**config.mk**
```make
export PLATFORM = asap7
export DESIGN_NAME = mod_chinh_ctrl_flat
export DESIGN_NICKNAME = d
export VERILOG_FILES = /design/src/rtl/mod_chinh_ctrl_if.sv /design/src/rtl/mod_chinh_ctrl.sv /design/src/flat_wrapper.sv
export SDC_FILE = /design/constraint.sdc
export NUM_CORES = 1
export LEC_CHECK = 0
export BUFFER_PORTS_ARGS = -buffer_cell BUFx2_ASAP7_75t_R
export CAP_MARGIN = 5
export CORE_MARGIN = 1.5
export CORE_UTILIZATION = 25
export CORNER = WC
export DETAILED_ROUTE_END_ITERATION = 7
export PLACE_DENSITY = 0.42
export SYNTH_ARGS = -nofsm -noshare
export SYNTH_HDL_FRONTEND = slang
export SYNTH_SLANG_ARGS = --single-unit
```
**constraint.sdc**
```tcl
# times in ps, capacitances in fF
create_clock -name clk -period 670 [get_ports clk]
set_input_delay 0 -clock clk [delete_from_list [all_inputs] [get_ports clk]]
set_output_delay 0 -clock clk [all_outputs]
set_load 2 [all_outputs]
```
**src/rtl/mod_chinh_ctrl_if.sv**
```systemverilog
// Front-panel adjust controller bundle: raw buttons and 1 Hz tick in, adjust mode and step pulses out.
// Grouped so the display top level can route the whole panel as one port.
interface mod_chinh_ctrl_if;
    logic       btn_mode;
    logic       btn_up;
    logic       btn_dn;
    logic       tick_1hz;
    logic [1:0] gt_mod;
    logic       adj_up;
    logic       adj_dn;
    logic       blink;

    modport master (
        output btn_mode, btn_up, btn_dn, tick_1hz,
        input  gt_mod, adj_up, adj_dn, blink
    );

    modport slave (
        input  btn_mode, btn_up, btn_dn, tick_1hz,
        output gt_mod, adj_up, adj_dn, blink
    );
endinterface

```
**src/rtl/mod_chinh_ctrl.sv**
```systemverilog
// Debounced MODE/UP/DOWN front-panel controller: adjust-mode sequencing, auto-repeat steps, idle timeout, blink.
// Latency: outputs registered, one cycle after the debounced press or tick; no backpressure, pulses are fire-and-forget.
module mod_chinh_ctrl #(
    parameter int DEB_CYC   = 500000,
    parameter int HOLD_CYC  = 25000000,
    parameter int REP_CYC   = 5000000,
    parameter int TIMEOUT_S = 10,
    parameter int BLINK_CYC = 12500000
) (
    input  logic            clk,
    input  logic            rst_n,
    mod_chinh_ctrl_if.slave bus
);
    localparam int DW = $clog2(DEB_CYC) + 1;
    localparam int HW = $clog2(HOLD_CYC) + 1;
    localparam int RW = $clog2(REP_CYC) + 1;
    localparam int IW = $clog2(TIMEOUT_S) + 1;
    localparam int BW = $clog2(BLINK_CYC) + 1;

    typedef enum logic [1:0] {
        MODE_NONE = 2'b00,
        MODE_SEC  = 2'b01,
        MODE_MIN  = 2'b10,
        MODE_HR   = 2'b11
    } mode_e;

    // bit 0 = MODE, bit 1 = UP, bit 2 = DOWN
    logic [2:0]    btn_raw;
    logic [2:0]    sync1;
    logic [2:0]    sync2;
    logic [2:0]    stable;
    logic [2:0]    stable_d;
    logic [2:0]    press;
    logic [DW-1:0] deb_cnt [3];

    logic [HW-1:0] hold_cnt;
    logic [RW-1:0] rep_cnt;
    logic [IW-1:0] idle_cnt;
    logic [BW-1:0] blink_cnt;
    logic          blink_ph;
    mode_e         mode;
    logic          adj_up_q;
    logic          adj_dn_q;
    logic          blink_q;

    mode_e         mode_nxt;
    logic          up_only;
    logic          dn_only;
    logic          held;
    logic          rep_fire;
    logic          step_up;
    logic          step_dn;
    logic          activity;
    logic          timeout;
    logic          blink_ph_nxt;

    assign btn_raw    = {bus.btn_dn, bus.btn_up, bus.btn_mode};
    assign press      = stable & ~stable_d;
    assign bus.gt_mod = mode;
    assign bus.adj_up = adj_up_q;
    assign bus.adj_dn = adj_dn_q;
    assign bus.blink  = blink_q;

    always_comb begin
        up_only  = stable[1] & ~stable[2];
        dn_only  = stable[2] & ~stable[1];
        // A repeat hold only runs with exactly one of UP/DOWN down, in an adjust mode, and no MODE press.
        held     = (up_only | dn_only) && (mode != MODE_NONE) && !press[0];
        rep_fire = held && !(press[1] || press[2]) && (hold_cnt == HW'(HOLD_CYC))
                   && ((rep_cnt == '0) || (rep_cnt == RW'(REP_CYC)));
        step_up  = held && up_only && (press[1] || rep_fire);
        step_dn  = held && dn_only && (press[2] || rep_fire);
        activity = (|press) || rep_fire;
        timeout  = (mode != MODE_NONE) && bus.tick_1hz && !activity
                   && (idle_cnt == IW'(TIMEOUT_S - 1));

        mode_nxt = mode;
        if (press[0]) begin
            mode_nxt = mode_e'(mode + 2'd1);
        end else if (timeout) begin
            mode_nxt = MODE_NONE;
        end

        blink_ph_nxt = blink_ph;
        if (press[0]) begin
            blink_ph_nxt = 1'b1;
        end else if ((mode != MODE_NONE) && (blink_cnt == BW'(BLINK_CYC - 1))) begin
            blink_ph_nxt = ~blink_ph;
        end
    end

    always_ff @(posedge clk) begin
        if (!rst_n) begin
            sync1     <= '0;
            sync2     <= '0;
            stable    <= '0;
            stable_d  <= '0;
            for (int i = 0; i < 3; i++) begin
                deb_cnt[i] <= '0;
            end
            hold_cnt  <= '0;
            rep_cnt   <= '0;
            idle_cnt  <= '0;
            blink_cnt <= '0;
            blink_ph  <= 1'b1;
            mode      <= MODE_NONE;
            adj_up_q  <= 1'b0;
            adj_dn_q  <= 1'b0;
            blink_q   <= 1'b1;
        end else begin
            sync1    <= btn_raw;
            sync2    <= sync1;
            stable_d <= stable;
            for (int i = 0; i < 3; i++) begin
                if (sync2[i] != stable[i]) begin
                    if (deb_cnt[i] == DW'(DEB_CYC - 1)) begin
                        stable[i]  <= sync2[i];
                        deb_cnt[i] <= '0;
                    end else begin
                        deb_cnt[i] <= deb_cnt[i] + 1'b1;
                    end
                end else begin
                    deb_cnt[i] <= '0;
                end
            end

            // hold_cnt parks at HOLD_CYC; rep_cnt then paces the repeats and never exceeds REP_CYC.
            if (!held) begin
                hold_cnt <= '0;
                rep_cnt  <= '0;
            end else if (press[1] || press[2]) begin
                hold_cnt <= HW'(1);
                rep_cnt  <= '0;
            end else if (hold_cnt != HW'(HOLD_CYC)) begin
                hold_cnt <= hold_cnt + 1'b1;
            end else if (rep_fire) begin
                rep_cnt  <= RW'(1);
            end else begin
                rep_cnt  <= rep_cnt + 1'b1;
            end

            if (press[0] || timeout || (mode == MODE_NONE) || activity) begin
                idle_cnt <= '0;
            end else if (bus.tick_1hz && (idle_cnt != IW'(TIMEOUT_S))) begin
                idle_cnt <= idle_cnt + 1'b1;
            end

            if (press[0] || (blink_cnt == BW'(BLINK_CYC - 1))) begin
                blink_cnt <= '0;
            end else if (mode != MODE_NONE) begin
                blink_cnt <= blink_cnt + 1'b1;
            end

            mode     <= mode_nxt;
            blink_ph <= blink_ph_nxt;
            adj_up_q <= step_up;
            adj_dn_q <= step_dn;
            blink_q  <= (mode_nxt == MODE_NONE) || held || blink_ph_nxt;
        end
    end
endmodule

```
**src/flat_wrapper.sv**
```systemverilog
// flat-port wrapper written by rule: the top's interface ports become plain ports
module mod_chinh_ctrl_flat 
#(
    parameter int DEB_CYC   = 500000,
    parameter int HOLD_CYC  = 25000000,
    parameter int REP_CYC   = 5000000,
    parameter int TIMEOUT_S = 10,
    parameter int BLINK_CYC = 12500000
)
  (clk, rst_n, bus_btn_mode, bus_btn_up, bus_btn_dn, bus_tick_1hz, bus_gt_mod, bus_adj_up, bus_adj_dn, bus_blink);
  mod_chinh_ctrl_if bus_i ();
  input  logic clk;
  input  logic rst_n;
  input wire logic [$bits(bus_i.btn_mode)-1:0] bus_btn_mode;
  input wire logic [$bits(bus_i.btn_up)-1:0] bus_btn_up;
  input wire logic [$bits(bus_i.btn_dn)-1:0] bus_btn_dn;
  input wire logic [$bits(bus_i.tick_1hz)-1:0] bus_tick_1hz;
  output wire logic [$bits(bus_i.gt_mod)-1:0] bus_gt_mod;
  output wire logic [$bits(bus_i.adj_up)-1:0] bus_adj_up;
  output wire logic [$bits(bus_i.adj_dn)-1:0] bus_adj_dn;
  output wire logic [$bits(bus_i.blink)-1:0] bus_blink;
  assign bus_i.btn_mode = bus_btn_mode;
  assign bus_i.btn_up = bus_btn_up;
  assign bus_i.btn_dn = bus_btn_dn;
  assign bus_i.tick_1hz = bus_tick_1hz;
  assign bus_gt_mod = bus_i.gt_mod;
  assign bus_adj_up = bus_i.adj_up;
  assign bus_adj_dn = bus_i.adj_dn;
  assign bus_blink = bus_i.blink;
  mod_chinh_ctrl #(.DEB_CYC(DEB_CYC), .HOLD_CYC(HOLD_CYC), .REP_CYC(REP_CYC), .TIMEOUT_S(TIMEOUT_S), .BLINK_CYC(BLINK_CYC)) u_core (.clk(clk), .rst_n(rst_n), .bus(bus_i));
endmodule
```
[Word level (Yosys, flattened, before mapping)]
Memory sizes are Yosys's and may differ from the RTL's.
Cells that the tools add are included.
Storage, ports and cells
  flip-flop bits (word level): 98
  RAM bits: 60
  bits of input ports: 6
  output and inout bits: 5
  word-level logic and storage cells: 147
  memories: 1
Operators by class
  add/sub/neg operators: 8
  equal/unequal tests: 12
  multiplexer cells: 50
  bitwise gates (word level): 19
  reduce and logical (&&, ||, !) cells: 41
Memory list
  u_core.deb_cnt: depth 3, width 20, read ports 3, clocked after Yosys merged registers in 0, wr ports 3, line mod_chinh_ctrl.sv:34  | logic [DW-1:0] deb_cnt [3];
Operators with widths (number)
  20-bit 2-to-1 mux: 9
  20-bit by 1-bit adder with 20-bit output, second input constant: 3
  20-bit by 19-bit == test with 1-bit output, second input constant: 3
  1-bit 2-to-1 mux: 38
  26-bit by 1-bit adder with 26-bit output, second input constant: 1
  26-bit by 25-bit == test with 1-bit output, second input constant: 1
  26-bit by 25-bit != test with 1-bit output, second input constant: 1
  25-bit by 1-bit adder with 25-bit output, second input constant: 1
  25-bit by 24-bit == test with 1-bit output, second input constant: 1
  24-bit by 1-bit adder with 24-bit output, second input constant: 1
  24-bit by 23-bit == test with 1-bit output, second input constant: 1
  24-bit zero test: 1
  24-bit 2-to-1 mux: 1
  1-bit logical AND: 14
  1-bit logical OR: 11
  1-bit OR: 10
  2-bit AND reduction: 4
  3-bit OR reduction: 2
  5-bit by 1-bit adder with 5-bit output, second input constant: 1
  5-bit by 4-bit == test with 1-bit output, second input constant: 1
  5-bit by 4-bit != test with 1-bit output, second input constant: 1
  1-bit NOT: 5
  2-bit zero test: 2
  2-bit 2-to-1 mux: 2
  other kinds (8): 15

[Logic depth before layout (Yosys ltp)]
Gate-level depths: netlist of the first run.
  word-level depth: 17
  gate-level depth with buffers: 9
  mapped depth without buffers: 6

[Least setup slack after synthesis of the first run]
Ideal clock, no wire load.
  path kind: register to register
  start: mem u_core.deb_cnt[1][0] (netlist name)
  end: mem u_core.deb_cnt[1][17] (netlist name)
  library setup time: 27.6 ps
  arrival time: 518.1 ps
  required time: 642.4 ps
  setup slack: 124.3 ps
  stages on the path, launching flop included: 8
  buffers on the path: 1
  clock period less this slack: 545.7 ps
  path through: DFFHQNx1 -> OR5x1 -> BUFx3 -> OR4x1 -> OR5x1 -> OR3x1 -> XOR2x2 -> AND2x4
RTL lines (line)
  from (decl): mod_chinh_ctrl.sv:34

[Final worst setup path of the first run]
  start: reg u_core.hold_cnt[13]
  end: reg u_core.rep_cnt[18]
Between the ends
  cells in the longest elaborated chain, start to end: 4
  elaborated cells on any way between the ends: 5
  those cells by class: eq/ne (2); mux (1); reduce/logical (2)
RTL lines
  from (decl): line mod_chinh_ctrl.sv:36  | logic [HW-1:0] hold_cnt;
  from (signal assigned): line mod_chinh_ctrl.sv:135  | hold_cnt <= hold_cnt + 1'b1;
  26-bit by 25-bit == test with 1-bit output: line mod_chinh_ctrl.sv:69  | rep_fire = held && !(press[1] || press[2]) && (hold_cnt == HW'(HOLD_CYC))
  1-bit logical AND: line mod_chinh_ctrl.sv:69
  1-bit logical AND: line mod_chinh_ctrl.sv:70  | && ((rep_cnt == '0) || (rep_cnt == RW'(REP_CYC)));
  24-bit 2-to-1 mux: line mod_chinh_ctrl.sv:136  | end else if (rep_fire) begin
  to (signal assigned): line mod_chinh_ctrl.sv:139  | rep_cnt <= rep_cnt + 1'b1;
  to (decl): line mod_chinh_ctrl.sv:37  | logic [RW-1:0] rep_cnt;
Parallel ways exist; a longest one is shown, timed or not.
A chain may end at the register's enable or synchronous reset.

==> summary.md, run 1 <==
| Metric | Value |
|---|---|
| Outcome | `completed` |
| Ys Warns | `1` |
| Gate count of the mapped netlist | `766` |
| Post-layout instance count excluding filler cells | `951` |
| Worst slew slack as a fraction of its limit | `35.59%` |
| Max Cap Violations | `0` |
| Overall die area | `roughly 540 µm²` |
| Total global routing track utilization | `3.863%` |
| Max clock buf depth | `2` |
| Dominant cells by area after synthesis | `DFFHQNx1_ASAP7_75t_R, AND3x1_ASAP7_75t_R, NAND2x1_ASAP7_75t_R` |
| Half-perimeter wire length after placement | `1161 µm` |
| Commonest cells after routing, fill and taps aside | `DFFHQNx1_ASAP7_75t_R, AND3x1_ASAP7_75t_R, NAND2x1_ASAP7_75t_R` |
| Top Ports | `11` |
| Number of nets with antenna violations after detailed routing | `0` |
| Crit. End Element | `flip-flop` |
| Net load switching power | `0.09170 mW` |
| Switching share of total power | `19.88%` |
| Slew at the pin closest to its max-slew limit | `206.1 ps` |
| Pleak | `1472 nW` |
| Cell Area, Synth | `103.3 µm²` |
| Placed cells | `roughly 900` |
| Final design utilization | `about 28%` |
| Placed Instance Area | `about 110 µm²` |
| Count of unique library cells instantiated by Yosys | `26` |
| Post-placement setup slack | `65.11 ps` |
| Antenna diode count | `0` |
| Hold WC Path Type | `primary input to flip-flop` |
| Setup tns final | `0 ps` |
| Simple-gate area share of the yosys netlist | `38.08%` |
| CTS sink cnt | `158` |
| Post-synthesis register bit count | `around 160` |
| Finish-stage setup viols | `0` |
| Standard cell core area | `405.7 µm²` |
| Internal power | `between 0.3 and 0.4 mW` |
| Die outline height | `23.32 µm` |
| Insertion delay to the later sink of the worst-skew pair | `about 130 ps` |
| Detailed-route wire length per cell | `1.770 µm` |
| Layout-stage area growth over the synthesis result | `10.81%` |
| DR iter-0 viols | `around 120` |
| Worst Path Max Fanout | `12` |
| Mean Syn Cell Area | `0.1348 µm²` |
| Post-layout instance area | `114.4 µm²` |
| Synthesized-area fraction occupied by adder cells | `0%` |
| Fraction of layout instances using a drive strength above 1 | `25.78%` |
| Wire length of the first global-routing pass | `2785 µm` |
| Global route total overflow | `0` |
| Total number of nets in the final design | `797` |
| Critical-path cell list | `OR4x1 > OR5x1 > OR5x1 > OR3x1 > XOR2x2 > AND2x2` |
| Net count after synthesis | `772` |
| Maximum number of pins on one net before global-route repair | `24` |
| P per Cell Area | `4031 nW/µm²` |
| Average via count per standard cell | `6.589` |
| Number of buffers added by the clock tree synthesis step | `17` |
| Critical path data arrival time | `between 700 and 800 ps` |
| TritonCTS clock tree | `done` |
| Final Skew | `8.676 ps` |
| Total of fill cells in the finished design | `1746` |
| H-tree lvl count | `4` |
| Part of the total power dissipated in the clock network | `50.8%` |
| Via count of the first global-routing pass | `5940` |
| Data required, critical path | `around 770 ps` |
| Comb power frac | `1.3%` |
| Sequential share of power | `roughly 48%` |
| Most frequent cell on the critical path | `OR5x1_ASAP7_75t_R` |
| Area used by sequential logic in the layout | `about 46 µm²` |
| Width of the chip | `23.32 µm` |
| Largest stage delay on the critical path | `130 ps` |
| Smallest hold slack | `8.262 ps` |
| Clock transition time at the flip-flop clock pins of the worst setup and hold paths | `25 ps` |
| Slowest stage cell on the critical path | `OR5x1_ASAP7_75t_R` |
| Max Clk Rate | `around 1600 MHz` |
| Main combinational cell family by area after synthesis | `simple AND/OR/NAND/NOR gates` |
| Routed Wire Length | `1683 µm` |
| Pre-Repair DR Iteration Count | `4` |
| Routability-driven placement congestion ratio | `0.5142` |
| RSZ-0062 raised after global routing | `no` |
| Total count of hold-check failures in the final report | `0` |
| Maximum vdd ir drop | `about 1.5 mV` |
| Root cell of the clock tree | `BUFx4_ASAP7_75t_R` |
| Cells resized by post-CTS repair | `0` |
| Post-synthesis compound-gate area fraction | `6.537%` |
| Critical Path Source Type | `flip-flop` |
| Sequential-to-total area share from yosys stat | `44.61%` |
| Number of placement rows | `74` |
| Number of buffer cells added on primary ports | `10` |
| Fraction of synthesized cell area taken by the top area cell type | `approximately 45%` |
| Post-layout power | `0.4613 mW` |
| Smallest setup slack after layout | `60.72 ps` |
| Most frequent standard cell in the layout excluding fill and tap cells | `DFFHQNx1_ASAP7_75t_R` |
| Xor/xnor share of the synthesized area | `6.381%` |
| Effective utilization at floorplan | `25.46%` |
| Cell type contributing the most total cell area after synthesis | `DFFHQNx1_ASAP7_75t_R` |
| Area of combinational cells with multiple inputs | `between 50 and 60 µm²` |
| Fin. max-slew vios | `0` |
| Clock period minus worst slack | `609.3 ps` |
| Final Cycle Share | `90.94%` |
| Via count | `6266` |
| Critical Setup Path Class | `flip-flop to flip-flop` |
| Post-route DRC | `0` |
power groups by stage:
stage / combinational (mW) / clock (mW) / sequential, mW
2_1_floorplan: 0.00403 / 0 / 0.229
3_3_place_gp: 0.00470 / 0 / 0.229
3_5_place_dp: 0.00469 / 0 / 0.229
4_1_cts: 0.00611 / 0.239 / 0.221
5_1_grt: 0.00640 / 0.247 / 0.221
6_report: 0.00599 / 0.234 / 0.221
cells in the mapped netlist:
library cell,count
AND5x1_ASAP7_75t_R,10
NOR3x1_ASAP7_75t_R,5
OR3x1_ASAP7_75t_R,60
OR2x2_ASAP7_75t_R,38
OR4x1_ASAP7_75t_R,28
INVx1_ASAP7_75t_R,52
AO21x1_ASAP7_75t_R,3
XOR2x2_ASAP7_75t_R,25
BUFx2_ASAP7_75t_R,25
XNOR2x2_ASAP7_75t_R,15
AOI22x1_ASAP7_75t_R,1
DFFHQNx1_ASAP7_75t_R,158
AND4x1_ASAP7_75t_R,20
AND3x1_ASAP7_75t_R,103
OA21x2_ASAP7_75t_R,6
AND2x2_ASAP7_75t_R,44
OA211x2_ASAP7_75t_R,10
AND2x4_ASAP7_75t_R,2
XNOR2x1_ASAP7_75t_R,1
OAI21x1_ASAP7_75t_R,32
AO22x1_ASAP7_75t_R,1
OR5x1_ASAP7_75t_R,20
AOI21x1_ASAP7_75t_R,6
NAND2x1_ASAP7_75t_R,84
NOR2x1_ASAP7_75t_R,12
BUFx3_ASAP7_75t_R,5
logic make-up (layout without fill, tap and decap cells):
family,Yosys count,after routing
AND/OR/NAND/NOR,426,426
flip-flops,158,158
buffers and inverters,82,119
AO/OA/AOI/OAI,59,59
XOR/XNOR,41,41
layout make-up:
cell class / instances / share of cell area (%)
inverter: 52 / 1.988
timing repair buffer: 36 / 2.293
multi-input combinational: 526 / 46.02
tap: 148 / 3.771
clock buffer: 24 / 4.931
sequential: 158 / 40.26
clock inverter: 7 / 0.7390
per-layer routing:
metal	track usage [%]	vias to the layer above	wire [µm]
M5	1.132	0	29
M2	9.628	3409	829
M4	1.202	25	65
M3	6.992	133	758
M6	0	0	0
M7	0	-	0
M1	-	2699	-
timing repair:
action,in CTS,in global routing
setup buffers,0,0
endpoints found under the hold margin,32,0
hold buffers,21,0
final timing paths:
check	from	to	slack (ps)	cells past startpoint
max	u_core.hold_cnt[13]$_SDFFE_PP0P_	u_core.rep_cnt[18]$_SDFFE_PP0N_	61	6
min	bus_btn_mode	u_core.sync1[0]$_SDFF_PN0_	8	6
max reg2reg	u_core.hold_cnt[13]$_SDFFE_PP0P_	u_core.rep_cnt[18]$_SDFFE_PP0N_	61	6
min reg2reg	u_core.sync1[0]$_SDFF_PN0_	u_core.sync2[0]$_SDFF_PN0_	69	1
critical path, delay by kind of cell, from the launching register on:
kind             cells  cell delay (ps)
AND/OR/NAND/NOR      5              420
flip-flops           1               94
XOR/XNOR             1               69
sequential cells by signal (all words and copies together) (netlist names):
name	cells
u_core.blink_cnt	25
u_core.blink_ph	1
u_core.bus.adj_dn	1
u_core.bus.adj_up	1
u_core.bus.blink	1
u_core.bus.gt_mod	2
u_core.deb_cnt	60
u_core.hold_cnt	26
u_core.idle_cnt	5
u_core.rep_cnt	24
u_core.stable	3
u_core.stable_d	3
u_core.sync1	3
u_core.sync2	3
Power figures use the tool's default switching activity.
==> run 2: changes to the inputs <==
--- a/config.mk
+++ b/config.mk
@@ -12,6 +12,7 @@
 export CORNER = WC
 export DETAILED_ROUTE_END_ITERATION = 7
 export PLACE_DENSITY = 0.42
+export REMOVE_ABC_BUFFERS = 1
 export SYNTH_ARGS = -nofsm -noshare
 export SYNTH_HDL_FRONTEND = slang
 export SYNTH_SLANG_ARGS = --single-unit
==> summary.md, run 2 (synthesis results as in run 1) <==
| Metric | Value |
|---|---|
| Post-layout instance count excluding filler cells | `954 (+0.32%)` |
| Critical Setup Path Class | `flip-flop to flip-flop` |
| Clock period minus worst slack | `563.9 ps (-45.36 ps)` |
| Wire length of the first global-routing pass | `2800 µm (+0.54%)` |
| Post-route DRC | `0 (unchanged)` |
| Setup tns final | `0 ps (unchanged)` |
| Hold WC Path Type | `primary input to flip-flop` |
| Worst Path Max Fanout | `10 (-2)` |
| Number of nets with antenna violations after detailed routing | `0 (unchanged)` |
| Slowest stage cell on the critical path | `OR5x1_ASAP7_75t_R` |
| Overall die area | `544.0 µm² (unchanged)` |
| Slew at the pin closest to its max-slew limit | `191.9 ps (-14.20 ps)` |
| Biggest register | `u_core.deb_cnt` |
| Most frequent cell on the critical path | `OR5x1_ASAP7_75t_R` |
| Layout-stage area growth over the synthesis result | `10.83% (about the same)` |
| Comb power frac | `1.4% (about the same)` |
| Routed Wire Length | `1691 µm (+0.48%)` |
| Critical Path Source Type | `flip-flop` |
| Commonest cells after routing, fill and taps aside | `DFFHQNx1_ASAP7_75t_R, AND3x1_ASAP7_75t_R, NAND2x1_ASAP7_75t_R` |
| Net load switching power | `0.09145 mW (-0.27%)` |
| Final Skew | `8.341 ps (-0.3352 ps)` |
| Antenna diode count | `0 (unchanged)` |
| Finish-stage setup viols | `0 (unchanged)` |
| Top Ports | `11 (unchanged)` |
| TritonCTS clock tree | `done` |
| RSZ-0062 raised after global routing | `no` |
| Critical-path cell list | `OR4x1 > OR5x1 > OR5x1 > OR3x1 > XOR2x2 > AND2x2` |
| Worst setup slack for register-to-register paths | `106 ps (+45 ps)` |
| Routability-driven placement congestion ratio | `0.5303 (+3.1%)` |
| Most frequent standard cell in the layout excluding fill and tap cells | `DFFHQNx1_ASAP7_75t_R` |
| Average via count per standard cell | `6.600 (+0.16%)` |
| Effective utilization at floorplan | `25.46% (unchanged)` |
| Root cell of the clock tree | `BUFx4_ASAP7_75t_R` |
| Largest register FFs | `60 (unchanged)` |
| Number of buffer cells added on primary ports | `10 (unchanged)` |
| Standard cell core area | `405.7 µm² (unchanged)` |
| Switching share of total power | `20.14% (+0.27 points)` |
| Max Cap Violations | `0 (unchanged)` |
| Pre-Repair DR Iteration Count | `3 (-1)` |
| Post-layout power | `0.4540 mW (-1.6%)` |
| Via count of the first global-routing pass | `5894 (-0.77%)` |
| Pleak | `1470 nW (-0.14%)` |
| Sequential share of power | `48.7% (+0.8 points)` |
| Global route total overflow | `0 (unchanged)` |
| Insertion delay to the later sink of the worst-skew pair | `127 ps (about the same)` |
| Detailed-route wire length per cell | `1.773 µm (+0.16%)` |
| Max Clk Rate | `1773 MHz (+8.0%)` |
| Number of buffers added by the clock tree synthesis step | `17 (unchanged)` |
| Critical path data arrival time | `667 ps (-45 ps)` |
| Regs by FF count | `u_core.deb_cnt (60), u_core.hold_cnt (26), u_core.blink_cnt (25)` |
| Data required, critical path | `773 ps (about the same)` |
| Placed cells | `900 (+0.11%)` |
| Maximum number of pins on one net before global-route repair | `24 (unchanged)` |
| CTS sink cnt | `158 (unchanged)` |
| Final Cycle Share | `84.17% (-6.8 points)` |
| Fraction of layout instances using a drive strength above 1 | `26.05% (+0.28 points)` |
| Fin. max-slew vios | `0 (unchanged)` |
| Crit. End Element | `flip-flop` |
| Outcome | `completed` |
| Internal power | `0.3611 mW (-1.9%)` |
| Part of the total power dissipated in the clock network | `49.9% (-0.9 points)` |
| Number of buffers and inverters on the critical path | `0 (unchanged)` |
| Total number of nets in the final design | `800 (+0.38%)` |
| Largest stage delay on the critical path | `115 ps (-15 ps)` |
| Clock transition time at the flip-flop clock pins of the worst setup and hold paths | `24 ps (about the same)` |
| P per Cell Area | `3967 nW/µm² (-1.6%)` |
| Number of placement rows | `74 (unchanged)` |
| Total count of hold-check failures in the final report | `0 (unchanged)` |
| Via count | `6296 (+0.48%)` |
| Total global routing track utilization | `3.958% (+0.095 points)` |
| Worst slew slack as a fraction of its limit | `40.03% (+4.4 points)` |
| Max clock buf depth | `2 (unchanged)` |
| Width of the chip | `23.32 µm (unchanged)` |
| CP delay by family, top | `simple AND/OR/NAND/NOR gates` |
| H-tree lvl count | `4 (unchanged)` |
| DR iter-0 viols | `123 (+1.7%)` |
| Half-perimeter wire length after placement | `1166 µm (+0.43%)` |
| Maximum vdd ir drop | `1.340 mV (-11%)` |
| Die outline height | `23.32 µm (unchanged)` |
==> run 2: repair_timing <==
item,4_1_cts,5_1_grt
hold buffers,23,0
setup buffers,0,0
resized for setup,0,0
endpoints found under the setup margin,0,0
endpoints found under the hold margin,30,0
==> run 2: tightest hold or removal path, stage by stage <==
cell and delay [ps]:
BUFx2_ASAP7_75t_R 23, BUFx2_ASAP7_75t_R 26, BUFx2_ASAP7_75t_R 38, INVx1_ASAP7_75t_R 41
NOR2x1_ASAP7_75t_R 23
==> run 2: final timing paths <==
| check | startpoint | endpoint | cells after the start |
|---|---|---|---|
| setup / recovery | u_core.hold_cnt[13]$_SDFFE_PP0P_ | u_core.rep_cnt[18]$_SDFFE_PP0N_ | 6 |
| hold / removal | rst_n | u_core.sync2[0]$_SDFF_PN0_ | 5 |
| setup reg to reg | u_core.hold_cnt[13]$_SDFFE_PP0P_ | u_core.rep_cnt[18]$_SDFFE_PP0N_ | 6 |
| hold reg to reg | u_core.sync1[0]$_SDFF_PN0_ | u_core.sync2[0]$_SDFF_PN0_ | 1 |
==> run 2: routing by layer <==
| layer | global-route usage [%] | wire length [µm] | vias to the layer above |
|---|---|---|---|
| M1 | - | - | 2706 |
| M2 | 9.682 | 823 | 3448 |
| M3 | 7.118 | 771 | 118 |
| M4 | 1.330 | 60 | 24 |
| M5 | 1.317 | 36 | 0 |
| M6 | 0 | 0 | 0 |
| M7 | 0 | 0 | - |
==> run 2: layout make-up <==
cell class,instances,area (µm²)
Timing Repair Buffer,39,2.843
Multi-Input combinational cell,526,52.66
Tap cell,148,4.316
Fill cell,1795,291.2
Inverter,52,2.274
Clock buffer,25,5.438
Sequential cell,158,46.07
Clock inverter,6,0.8456
==> run 2: power by group through the flow <==
stage | registers (mW) | clock network, mW | logic, mW
global route | 0.221 | 0.240 | 0.00661
CTS | 0.221 | 0.233 | 0.00631
detailed placement | 0.229 | 0 | 0.00471
floorplan | 0.229 | 0 | 0.00328
finish | 0.221 | 0.227 | 0.00621
global placement | 0.229 | 0 | 0.00477
==> run 2: per-stage QoR <==
stage	utilization (%)	hold WS (ps)	setup WS, ps	instance area, µm²
3_3_place_gp	26.25	38.33	105.9	106.5
5_1_grt	28.21	0.02236	87.78	114.5
6_report	28.21	7.344	106.1	114.5
2_1_floorplan	-	3.287	103.1	101.0
3_5_place_dp	26.25	38.61	105.9	106.5
4_1_cts	28.21	0.4313	103.9	114.5
==> run 3: changes to the inputs <==
--- a/config.mk
+++ b/config.mk
@@ -5,13 +5,14 @@
 export SDC_FILE = /design/constraint.sdc
 export NUM_CORES = 1
 export LEC_CHECK = 0
+export ABC_AREA = 1
 export BUFFER_PORTS_ARGS = -buffer_cell BUFx2_ASAP7_75t_R
 export CAP_MARGIN = 5
 export CORE_MARGIN = 1.5
 export CORE_UTILIZATION = 25
 export CORNER = WC
 export DETAILED_ROUTE_END_ITERATION = 7
-export PLACE_DENSITY = 0.42
+export PLACE_DENSITY = 0.43
 export REMOVE_ABC_BUFFERS = 1
 export SYNTH_ARGS = -nofsm -noshare
 export SYNTH_HDL_FRONTEND = slang
==> constraint.sdc (replaced) <==
# times in ps, capacitances in fF
create_clock -name clk -period 466 [get_ports clk]
set_input_delay 0 -clock clk [delete_from_list [all_inputs] [get_ports clk]]
set_output_delay 0 -clock clk [all_outputs]
set_load 2 [all_outputs]
==> summary.md, run 3 <==
| Metric | Value |
|---|---|
| CP delay by family, top | `simple AND/OR/NAND/NOR gates` |
| Routability-driven placement congestion ratio | `0.5306 (about the same)` |
| TritonCTS clock tree | `done` |
| Number of buffer cells added on primary ports | `10 (unchanged)` |
| Data required, critical path | `557 ps (-216 ps)` |
| Final Cycle Share | `96.01% (+12 points)` |
| Wire length of the first global-routing pass | `3385 µm (+21%)` |
| Fraction of layout instances using a drive strength above 1 | `23.99% (-2.1 points)` |
| Clock transition time at the flip-flop clock pins of the worst setup and hold paths | `20 ps (-4 ps)` |
| DR iter-0 viols | `117 (-4.9%)` |
| Depth of the most critical reg-to-reg path | `7 (+1)` |
| Gate count of the mapped netlist | `985 (+29%)` |
| Hold WC Path Type | `primary input to flip-flop` |
| Post-layout instance area | `136.6 µm² (+19%)` |
| Most common cell in the netlist | `INVx1_ASAP7_75t_R` |
| Post-placement setup slack | `7.048 ps (-98.86 ps)` |
| Slowest stage cell on the critical path | `DFFHQNx1_ASAP7_75t_R` |
| Critical Path Source Type | `flip-flop` |
| Share of synthesized flip-flops with an asynchronous set or reset | `0% (unchanged)` |
| Critical-path cell list | `OR4x1 > NOR2x1 > AND3x1 > BUFx2 > NAND2x1 > NOR2x1 > OA211x2` |
| Final Skew | `18.93 ps (+10.59 ps)` |
| Max clock buf depth | `2 (unchanged)` |
| Critical path data arrival time | `538 ps (-129 ps)` |
| RSZ-0062 raised after global routing | `no` |
| Area used by sequential logic in the layout | `46.07 µm² (unchanged)` |
| Critical Setup Path Class | `flip-flop to flip-flop` |
| Post-synthesis register bit count | `158 (unchanged)` |
| Sequential-to-total area share from yosys stat | `38.61% (-6.0 points)` |
| Commonest cells after routing, fill and taps aside | `INVx1_ASAP7_75t_R, DFFHQNx1_ASAP7_75t_R, NAND2x1_ASAP7_75t_R` |
| Number of nets with antenna violations after detailed routing | `0 (unchanged)` |
| Most frequent cell on the critical path | `NOR2x1_ASAP7_75t_R` |
| H-tree lvl count | `4 (unchanged)` |
| Number of buffers added by the clock tree synthesis step | `17 (unchanged)` |
| Fin. max-slew vios | `0 (unchanged)` |
| Maximum number of pins on one net before global-route repair | `23 (-4.2%)` |
| Post-route DRC | `0 (unchanged)` |
| P per Cell Area | `5299 nW/µm² (+34%)` |
| Top Ports | `11 (unchanged)` |
| Count of unique library cells instantiated by Yosys | `33 (+27%)` |
| Antenna diode count | `0 (unchanged)` |
| Mean Syn Cell Area | `0.1212 µm² (-10%)` |
| Max Cap Violations | `0 (unchanged)` |
| Cell Area, Synth | `119.3 µm² (+16%)` |
| Standard cell core area | `471.2 µm² (+16%)` |
| Number of buffers and inverters on the critical path | `1 (+1)` |
| Pre-Repair DR Iteration Count | `3 (unchanged)` |
| Biggest register | `u_core.deb_cnt` |
| Via count of the first global-routing pass | `7362 (+25%)` |
| Global route total overflow | `0 (unchanged)` |
| Via count | `7576 (+20%)` |
| Average via count per standard cell | `6.090 (-7.7%)` |
| Fraction of synthesized cell area taken by the top area cell type | `38.61% (-6.0 points)` |
| Placed Instance Area | `127.2 µm² (+19%)` |
| Layout-stage area growth over the synthesis result | `14.50%` |
| Clock period minus worst slack | `447.4 ps (-116.5 ps)` |
| Width of the chip | `24.85 µm (+6.5%)` |
| Worst Path Max Fanout | `5 (-5)` |
| Routed Wire Length | `2021 µm (+20%)` |
| CTS sink cnt | `158 (unchanged)` |
| Regs by FF count | `u_core.deb_cnt (60), u_core.hold_cnt (26), u_core.blink_cnt (25)` |
| Slew at the pin closest to its max-slew limit | `146.7 ps (-45.24 ps)` |
| Finish-stage setup viols | `0 (unchanged)` |
| Total global routing track utilization | `4.157% (+0.20 points)` |
| Max Clk Rate | `2235 MHz (+26%)` |
| Most frequent standard cell in the layout excluding fill and tap cells | `INVx1_ASAP7_75t_R` |
| Smallest setup slack after layout | `18.60 ps (-87.48 ps)` |
| Primary FF master, synth | `DFFHQNx1_ASAP7_75t_R` |
| Largest stage delay on the critical path | `88 ps (-27 ps)` |
| CP Depth | `7 (+1)` |
| Cell type contributing the most total cell area after synthesis | `DFFHQNx1_ASAP7_75t_R` |
| Worst slew slack as a fraction of its limit | `54.17% (+14 points)` |
| Overall die area | `617.4 µm² (+13%)` |
| Total count of hold-check failures in the final report | `0 (unchanged)` |
| Dominant cells by area after synthesis | `DFFHQNx1_ASAP7_75t_R, NAND2x1_ASAP7_75t_R, AND3x1_ASAP7_75t_R` |
| Maximum vdd ir drop | `2.243 mV (+67%)` |
| Outcome | `completed` |
| Pleak | `1757 nW (+19%)` |
| Total of fill cells in the finished design | `2116 (+18%)` |
| Half-perimeter wire length after placement | `1524 µm (+31%)` |
| Root cell of the clock tree | `BUFx8_ASAP7_75t_R` |
| Area of combinational cells with multiple inputs | `64.09 µm² (+22%)` |
| Total number of nets in the final design | `1077 (+35%)` |
| Largest register FFs | `60 (unchanged)` |
| Ys Warns | `1 (unchanged)` |
| Die outline height | `24.85 µm (+6.5%)` |
| Number of placement rows | `80 (+8.1%)` |
| Insertion delay to the later sink of the worst-skew pair | `124 ps (-3 ps)` |
| Detailed-route wire length per cell | `1.625 µm (-8.3%)` |
| Effective utilization at floorplan | `25.32% (-0.13 points)` |
| Crit. End Element | `flip-flop` |
| List of most frequent post-synthesis cells | `INVx1_ASAP7_75t_R, DFFHQNx1_ASAP7_75t_R, NAND2x1_ASAP7_75t_R` |
| Hold Path Stages | `7 (+2)` |
[run 3: changes by cell type in the layout (fill, tap and decap cells not counted), moves of 32 or more]
cell                delta
AO21x1_ASAP7_75t_R    +43
BUFx2_ASAP7_75t_R     +49
INVx1_ASAP7_75t_R    +110
NOR2x1_ASAP7_75t_R    +86
OR2x2_ASAP7_75t_R     -36
OR3x1_ASAP7_75t_R     -32
[run 3: cell type report]
type,count,area share (%)
Multi-Input combinational cell,635,46.91
Sequential cell,158,33.72
Inverter,168,5.442
Clock buffer,27,5.196
Timing Repair Buffer,91,5.004
Tap cell,160,3.414
Clock inverter,5,0.3201
[run 3: stage by stage]
step | TNS, ps | instances | total power, mW | hold slack (ps) | utilization, %
after floorplan | -1202 | 961 | 0.3353 | 9.625 | -
after global placement | 0 | 1190 | 0.3379 | 35.58 | 26.99
after detailed placement | 0 | 1190 | 0.3379 | 35.76 | 26.99
after CTS | 0 | 1240 | 0.7320 | 10.26 | 28.87
after global routing | 0 | 1244 | 0.7442 | 6.703 | 29.00
final | 0 | 1244 | 0.7241 | 9.121 | 29.00
[run 3: worst paths after layout]
kind | from | endpoint | slack, ps
max | u_core.blink_cnt[3]$_SDFFE_PP0P_ | u_core.blink_cnt[13]$_SDFFE_PP0P_ | 19
max reg2reg | u_core.blink_cnt[3]$_SDFFE_PP0P_ | u_core.blink_cnt[13]$_SDFFE_PP0P_ | 19
min reg2reg | u_core.sync1[1]$_SDFF_PN0_ | u_core.sync2[1]$_SDFF_PN0_ | 70
min | bus_tick_1hz | u_core.idle_cnt[0]$_SDFFE_PP0P_ | 9
[run 3: kinds of logic (layout without fill, tap and decap cells)]
kind of cell	Yosys count	after routing	share of synthesized area, %
AO/OA/AOI/OAI	147	147	12.85
buffers and inverters	192	291	7.905
XOR/XNOR	13	13	1.747
flip-flops	158	158	38.61
AND/OR/NAND/NOR	475	475	38.89
[run 3: what timing repair did]
action                     CTS  global route
setup endpoints to repair    0            21
hold endpoints to repair    24             0
setup buffers                0             4
gates resized for setup      0             7
hold buffers                18             0
[run 3: worst reg2reg max path, delay by kind of cell (launching register included)]
| family | cells | stage delay (ps) |
|---|---|---|
| buf+inv | 1 | 51 |
| flops | 1 | 88 |
| compound gates | 1 | 44 |
| simple gates | 5 | 229 |
[run 3: metal layers]
layer	vias to the layer above	wire length, µm	GRT usage, %
M7	-	0	0
M6	0	0	0
M5	0	36	1.196
M4	24	59	1.201
M3	117	976	8.096
M2	4077	949	9.804
M1	3358	-	-
[run 3: report_power, final]
part           internal [mW]  total, mW  leakage (nW)  switching (mW)
Combinational        0.00475     0.0111          1200         0.00513
Clock                  0.257      0.394           159           0.137
Sequential             0.318      0.319           399        0.000489
